<file path="config.mk">
export PLATFORM = asap7
export DESIGN_NAME = regfile_sb
export DESIGN_NICKNAME = d
export VERILOG_FILES = /design/src/rtl/regfile_sb.sv
export SDC_FILE = /design/constraint.sdc
export NUM_CORES = 2
export LEC_CHECK = 0
export BUFFER_PORTS_ARGS = -buffer_cell BUFx2_ASAP7_75t_R
export CELL_PAD_IN_SITES_DETAIL_PLACEMENT = 0
export CELL_PAD_IN_SITES_GLOBAL_PLACEMENT = 1
export CORE_MARGIN = 2
export CORE_UTILIZATION = 34
export CORNER = TC
export DETAILED_ROUTE_END_ITERATION = 10
export MAX_ROUTING_LAYER = M5
export PLACE_DENSITY_LB_ADDON = 0.1
export SYNTH_ARGS = -nofsm -noshare
export SYNTH_HDL_FRONTEND = slang
export SYNTH_SLANG_ARGS = --single-unit
</file>
<file path="constraint.sdc">
# times in ps, capacitances in fF
create_clock -name clock -period 430 [get_ports clock]
set_input_delay 21.5 -clock clock [delete_from_list [all_inputs] [get_ports clock]]
set_output_delay 21.5 -clock clock [all_outputs]
set_load 0.5 [all_outputs]
</file>
<file path="src/rtl/regfile_sb.sv">
//------------------------------------------------------------------------------
// Module   : regfile_sb
// Purpose  : Two-read / one-write register file with a scoreboard. A busy
//            bit per register marks a pending producer: a claim sets it, a
//            write of the register clears it. busy_count tracks how many
//            registers are currently busy.
// Ports    : clock, ctrl_reset              - clock, synchronous active-high reset
//            ctrl_writeEnable/writeReg,
//            data_writeReg                 - write port
//            ctrl_readRegA/B               - read addresses
//            data_readRegA/B               - read data (combinational)
//            busy_readRegA/B               - busy flag of addressed register
//            ctrl_claimEnable/claimReg     - scoreboard claim port
//            busy_count                    - registered number of busy registers
// Options  : define REGFILE_BYPASS_EN to forward same-cycle write data (and
//            the resulting busy state) to a read port addressing the
//            register being written.
// Revision : 1.0 - initial release
//------------------------------------------------------------------------------
`default_nettype none

module regfile_sb #(
  parameter int DATA_WIDTH = 32,
  parameter int ADDR_WIDTH = 5,
  parameter int ZERO_REG   = 1
) (
  input  logic                  clock,
  input  logic                  ctrl_reset,
  input  logic                  ctrl_writeEnable,
  input  logic [ADDR_WIDTH-1:0] ctrl_writeReg,
  input  logic [DATA_WIDTH-1:0] data_writeReg,
  input  logic [ADDR_WIDTH-1:0] ctrl_readRegA,
  input  logic [ADDR_WIDTH-1:0] ctrl_readRegB,
  output logic [DATA_WIDTH-1:0] data_readRegA,
  output logic [DATA_WIDTH-1:0] data_readRegB,
  input  logic                  ctrl_claimEnable,
  input  logic [ADDR_WIDTH-1:0] ctrl_claimReg,
  output logic                  busy_readRegA,
  output logic                  busy_readRegB,
  output logic [ADDR_WIDTH:0]   busy_count
);

  localparam int DEPTH     = 1 << ADDR_WIDTH;
  localparam bit HARD_ZERO = (ZERO_REG != 0);

  logic [DATA_WIDTH-1:0] regs [DEPTH];
  logic [DEPTH-1:0]      busy;
  logic [DEPTH-1:0]      busy_next;
  logic [ADDR_WIDTH:0]   count_q;
  logic [ADDR_WIDTH:0]   count_next;

  logic write_eff;
  logic claim_eff;
  logic count_inc;
  logic count_dec;

  logic [DATA_WIDTH-1:0] stored_a;
  logic [DATA_WIDTH-1:0] stored_b;

  // Register 0 ignores writes and claims when it is hardwired.
  assign write_eff = ctrl_writeEnable && !(HARD_ZERO && (ctrl_writeReg == '0));
  assign claim_eff = ctrl_claimEnable && !(HARD_ZERO && (ctrl_claimReg == '0));

  // Claim is applied after the write clear so that a same-register
  // claim+write leaves the register busy.
  always_comb begin
    busy_next = busy;
    if (write_eff) busy_next[ctrl_writeReg] = 1'b0;
    if (claim_eff) busy_next[ctrl_claimReg] = 1'b1;
  end

  // Incremental population count: at most one bit rises and one falls per
  // cycle, so the count moves by +1, -1 or 0 and cannot leave [0, DEPTH].
  always_comb begin
    count_inc  = claim_eff && !busy[ctrl_claimReg];
    count_dec  = write_eff && busy[ctrl_writeReg] &&
                 !(claim_eff && (ctrl_claimReg == ctrl_writeReg));
    count_next = count_q;
    if (count_inc && !count_dec)      count_next = count_q + 1'b1;
    else if (count_dec && !count_inc) count_next = count_q - 1'b1;
  end

  always_ff @(posedge clock) begin
    if (ctrl_reset) begin
      for (int i = 0; i < DEPTH; i++) regs[i] <= '0;
      busy    <= '0;
      count_q <= '0;
    end else begin
      if (write_eff) regs[ctrl_writeReg] <= data_writeReg;
      busy    <= busy_next;
      count_q <= count_next;
    end
  end

  assign busy_count = count_q;

  always_comb begin
    stored_a = (HARD_ZERO && (ctrl_readRegA == '0)) ? '0 : regs[ctrl_readRegA];
    stored_b = (HARD_ZERO && (ctrl_readRegB == '0)) ? '0 : regs[ctrl_readRegB];
  end

`ifdef REGFILE_BYPASS_EN
  logic hit_a;
  logic hit_b;

  // A hit shows the state the register will hold after this edge.
  assign hit_a = write_eff && (ctrl_writeReg == ctrl_readRegA);
  assign hit_b = write_eff && (ctrl_writeReg == ctrl_readRegB);

  always_comb begin
    data_readRegA = hit_a ? data_writeReg : stored_a;
    data_readRegB = hit_b ? data_writeReg : stored_b;
    busy_readRegA = hit_a ? (claim_eff && (ctrl_claimReg == ctrl_readRegA))
                          : busy[ctrl_readRegA];
    busy_readRegB = hit_b ? (claim_eff && (ctrl_claimReg == ctrl_readRegB))
                          : busy[ctrl_readRegB];
  end
`else
  always_comb begin
    data_readRegA = stored_a;
    data_readRegB = stored_b;
    busy_readRegA = busy[ctrl_readRegA];
    busy_readRegB = busy[ctrl_readRegB];
  end
`endif

endmodule

`default_nettype wire
</file>
After elaboration in Yosys (flattened, before gate mapping)
Memory sizes are Yosys's and may differ from the RTL's. Index checks and enable logic that the tools add are counted.

Register bits after elaboration: 38. Bits in writable memories: 1024. Input port bits: 56. Output and inout bits: 72. Logic and storage cells: 63. Memories kept: 1.

$add $sub $neg: 2. Magnitude comparators: 6. Equal/unequal tests: 1. Muxes and demuxes: 26. Bitwise gates (word level): 3. Reduce and logical (&&, ||, !) cells: 22.

Memory list: regs (depth 32, width 32, rd ports 2, clocked after Yosys merged registers in 0, wr ports 32, RTL line 46) `logic [DATA_WIDTH-1:0] regs [DEPTH];`.

Operator list (number): two-way mux 32 bit (5); bitwise AND 32 bit (1); NOT 32 bit (1); OR 32 bit (1); OR reduction 32 bit (1); < comparator 5 x 6 -> 1 bit (second input constant) (4); binary-select mux 1 bit (select 5 bit) (4); zero test 5 bit (4); two-way mux 1 bit (12); two-way mux 6 bit (2); demux 1 bit (select 5 bit) (2); greater-or-equal comparator 5 x 1 -> 1 bit (second input constant) (2); logical AND 1 bit (10); adder 6 x 1 -> 6 bit (second input constant) (1); zero test 1 bit (6); subtractor 6 x 1 -> 6 bit (second input constant) (1); equality test 5 bit (1); two-way mux 5 bit (1); nonzero test 2 bit (1).

Logic depth before layout (Yosys ltp)
Word-level depth: 9. Depth in mapped cells: 15.

Worst setup path before layout
Ideal clock, no wire load.

Path kind: register to register. From: register busy[31]. To: register count_q[4] (netlist: busy_count[4]). Setup time: 21.6 ps. Arrival: 379.5 ps. Path slack: 29.0 ps. Cell stages (with the launch flop): 15. Buffers on the path: 2. Path through: DFFHQNx1 -> BUFx2 -> NAND2x1 -> OA211x2 -> OA211x2 -> OR4x1 -> AO211x2 -> BUFx6f -> NOR2x1 -> FAx1 -> INVx1 -> OR3x1 -> NOR3x1 -> OR3x1 -> AOI21x1.

Cells in the longest elaborated chain, start to end: 7. Elaborated cells on any way between the ends: 14.

Ends and longest elaborated chain: start, declared (RTL line 47) `logic [DEPTH-1:0] busy;`; start signal, assigned (RTL line 90) `busy <= busy_next;`; binary-select mux 1 bit (select 5 bit), on equally long branches (RTL line 76, 75); two-way mux 1 bit, on equally long branches (RTL line 76, 75); logical AND 1 bit / zero test 1 bit (equally long branches) (RTL line 76, 75); logical AND 1 bit, on equally long branches (RTL line 76, 75); zero test 1 bit, on equally long branches (RTL line 79, 80); logical AND 1 bit, on equally long branches (RTL line 79, 80); two-way mux 6 bit / nonzero test 2 bit (equally long branches); end signal, assigned (RTL line 91) `count_q <= count_next;`; end, declared (RTL line 49) `logic [ADDR_WIDTH:0] count_q;`.

Several ways; a longest one is shown, not always the timed one. The select of a mux whose other input is x is not followed. A chain may end at the register's enable or synchronous reset.

Final worst setup path
From: input port ctrl_readRegA[0]. To: output port data_readRegA[2].

Cells in the longest elaborated chain, start to end: 2. Elaborated cells on any way between the ends: 3.

Ends and longest elaborated chain: start, declared (RTL line 32) `input logic [ADDR_WIDTH-1:0] ctrl_readRegA,`; memory (32 x 32 bit) / zero test 5 bit (equally long branches); two-way mux 32 bit * (RTL line 98) `stored_a = (HARD_ZERO && (ctrl_readRegA == '0)) ? '0 : regs[ctrl_readRegA];`; end, declared (RTL line 34) `output logic [DATA_WIDTH-1:0] data_readRegA,`.

Every way passes the cells marked *; elsewhere a longest branch is shown, timed or not.

==> run_results.csv <==
group,metric,value,unit
outcome,status,"finished, violations left",
outcome,violations,"negative setup slack",
finish,area_growth,4.75,%
setup_path,end_kind,"output port",
power,switching_share,0.266,
placed_design,dpl_cell_area,855,um2
placed_design,dp_hpwl,19800,um
min_path,hold_path_class,"in -> reg",
drt,wl_m3,16900,um
die,die-height,54.2,um
clock_tree,clk_latency,100,ps
die,rows,185,
yosys,synthFlopType,"DFFHQNx1",
drt,antenna_left,0,
drt,vias,75200,
power,combPwrFrac,0.162,
setup_path,start_kind,"primary input",
clock_tree,cts_root_buffer,"BUFx16f",
setup_path,required,409,ps
power,p_total,6890,uW
finish,finalNonFillerCells,7610,
yosys,syn-num-nets,7341,
clock_tree,clk_pin_slew,16,ps
yosys,synth_compound_area_frac,0.354,
yosys,synthAdderAreaFrac,0.000238,
timing,worst_pin_slew,298,ps
placed_design,gp_congestion,0.627,
finish,fin_nets,7064,
grt,grt_max_degree,107,
yosys,syn_area,858,um2
drt,wl,34400,um
die,die_x,54.2,um
setup_path,worstPathArrival,410,ps
timing,max-slew-margin-rel,0.0675,
timing,setup_viol,1,
yosys,synth_warnings,1,
setup_path,critical_path_class,"in -> out",
timing,hold_violations,0,
finish,diodes,0,
clock_tree,cts_num_sinks,1029,
setup_path,cp_max_fo,28,
power,seqPwrFrac,0.421,
yosys,ys_seq_area_frac,0.350,
power,p_clk_frac,0.417,
power,power_density,7670,nW/um2
grt,grt_pass1_vias,60100,
timing,fin_ws,-1.02,ps
drt,routedLengthm2,14000,um
power,p_int,5060,uW
grt,track_usage,0.172,
finish,stdcell_area,898,um2
drt,drc,0,
clock_tree,cts_htree_levels,3,
drt,drtIter0Drc,2400,
timing,fmax,2.32,GHz
timing,period_minus_slack,431,ps
yosys,ys_seq_elements,1029,
grt,grt_overflow,0,
clock_tree,post-cts-setup-buffer-count,0,
yosys,synth_comb_area_leader,"compound AO/OA/AOI/OAI gates",
yosys,synth_xor_area_frac,0.00131,
drt,viasPerCell,9.88,
die,core,2510,um2
timing,drv_slew,0,
timing,setup_tns,-1.02,ps
drt,wl_m4,3130,um
die,io_pins,128,
timing,finClkSkew,2.86,ps
yosys,synth.distinct_cells,34,
finish,num-fill-cells,12600,
finish,utilization,0.359,
timing,rsz0062_at_grt,"false",
yosys,postSynthCellCount,7284,
placed_design,numPortBuffers,127,
power,leakage,0.806,uW
die,die_area,2940,um2
clock_tree,clk_path_buf_depth,3,
power,p_switching,1830,uW
yosys,avgSynthCellArea,0.118,um2
clock_tree,cts_tree,"done",
placed_design,dp.cells,7381,
run,drv_cap,0,
timing,period_share,1.00,
yosys,async_reset_ff_frac,0,
power,peakVddDrop,3910,uV
drt,highest_layer,"M5",
yosys,yosys.area_share.simple,0.166,
grt,grt_pass1_wl,45800,um
drt,routedWlPerCell,4.52,um
finish,drive_gt1_frac,0.276,
clock_tree,cts_buffers,66,
die,initial_utilization,0.342,
drt,drtPass1Iterations,5,
-- worst max-delay path, stage by stage --
cell and delay (ps):
BUFx8 32, INVx3 49, BUFx6f 40, OA211x2 71, OR3x1 31, OA21x2 18, AO21x1 27, OA21x2 33
BUFx2 22
-- cell usage in the layout, fill, tap and decap left out, types with 11 or more instances in the layout --
cell type	n
AND2x2	42
BUFx16f	11
NOR2x1	85
BUFx2	246
BUFx24	68
BUFx10	24
OA211x2	882
AO21x1	382
OAI21x1	140
AO221x1	60
NAND2x1	955
INVx1	1010
DFFHQNx1	1029
AND3x1	99
BUFx4f	11
OR2x2	37
OR3x1	386
AOI21x1	33
OAI22x1	11
BUFx3	172
BUFx6f	103
AO32x1	896
OA21x2	314
-- synthesized netlist by cell type, types with 2 or more instances --
cell	count	area [um2]
AND2x2	42	3.67
AND3x1	99	8.66
AND5x1	2	0.233
AO21x1	382	33.4
AO221x1	60	8.75
AO32x1	896	105
AOI21x1	33	3.85
BUFx12f	2	0.525
BUFx2	869	63.4
BUFx3	4	0.350
BUFx4f	3	0.350
BUFx5	2	0.233
BUFx6f	3	0.437
DFFHQNx1	1029	300
INVx1	1020	44.6
NAND2x1	955	83.5
NAND3x1	3	0.481
NOR2x1	85	7.44
NOR3x1	2	0.321
OA211x2	882	103
OA21x2	314	32.0
OAI21x1	140	16.3
OAI22x1	11	1.60
OR2x2	37	3.24
OR3x1	386	33.8
OR4x1	9	0.919
OR5x1	2	0.233
XOR2x2	6	0.962
-- final timing paths --
path                                   startpoint          endpoint  slack [ps]  cells past startpoint
worst max register to register           busy[31]     busy_count[4]          38                     12
worst min-delay path            data_writeReg[13]      regs[22][13]          16                      5
worst min register to register            busy[4]           busy[4]          64                      2
worst max-delay path             ctrl_readRegA[0]  data_readRegA[2]          -1                      9
-- cells by family after synthesis --
family                     after synthesis
xor gates and xnor gates                 7
and+or+nand+nor                       1623
DFF                                   1029
adders and majority gates                1
AOI/OAI and AO/OA                     2720
buffers and inverters                 1904
-- flip-flops by register name, indices dropped and copies added (netlist names) --
name,count
busy,31
busy_count,6
regs,992
-- power by group through the flow --
stage                     clock (uW)  sequential (uW)  combinational, uW
after floorplan                    0             2990                797
after global placement             0             3000               1080
after detailed placement           0             3000               1080
after CTS                       2880             2910               1100
after global routing            2970             2900               1150
final                           2870             2900               1120
-- stage by stage --
stage               hold WS [ps]  setup WS (ps)
floorplan                   31.9           29.0
global placement            58.1           27.9
detailed placement          57.0           35.2
CTS                        0.581           10.5
global route                9.92           6.38
finish                      15.7          -1.02
-- final cells by class --
class                   instances  area (um2)  area share
clock buffers                 103        33.6      0.0374
clock inverters                11        1.09     0.00122
inverters                    1021        45.0      0.0501
multi-input cells            4351         448       0.498
flip-flops and latches       1029         300       0.334
well taps                     557        16.2      0.0181
repair buffers                538        54.7      0.0609
-- metal layers --
| metal | vias up | global-route usage |
|---|---|---|
| M5 | 0 | 0.0118 |
| M3 | 4920 | 0.277 |
| M2 | 44500 | 0.325 |
| M7 | - | - |
| M1 | 25500 | - |
| M4 | 316 | 0.0250 |
| M6 | 0 | - |
-- timing repair --
action / in CTS / in global routing
setup endpoints to repair: 0 / 7
hold buffers: 113 / 0
endpoints found under the hold margin: 1021 / 0
resized for setup: 0 / 0
No activity file was read; power rests on OpenSTA's default activity.
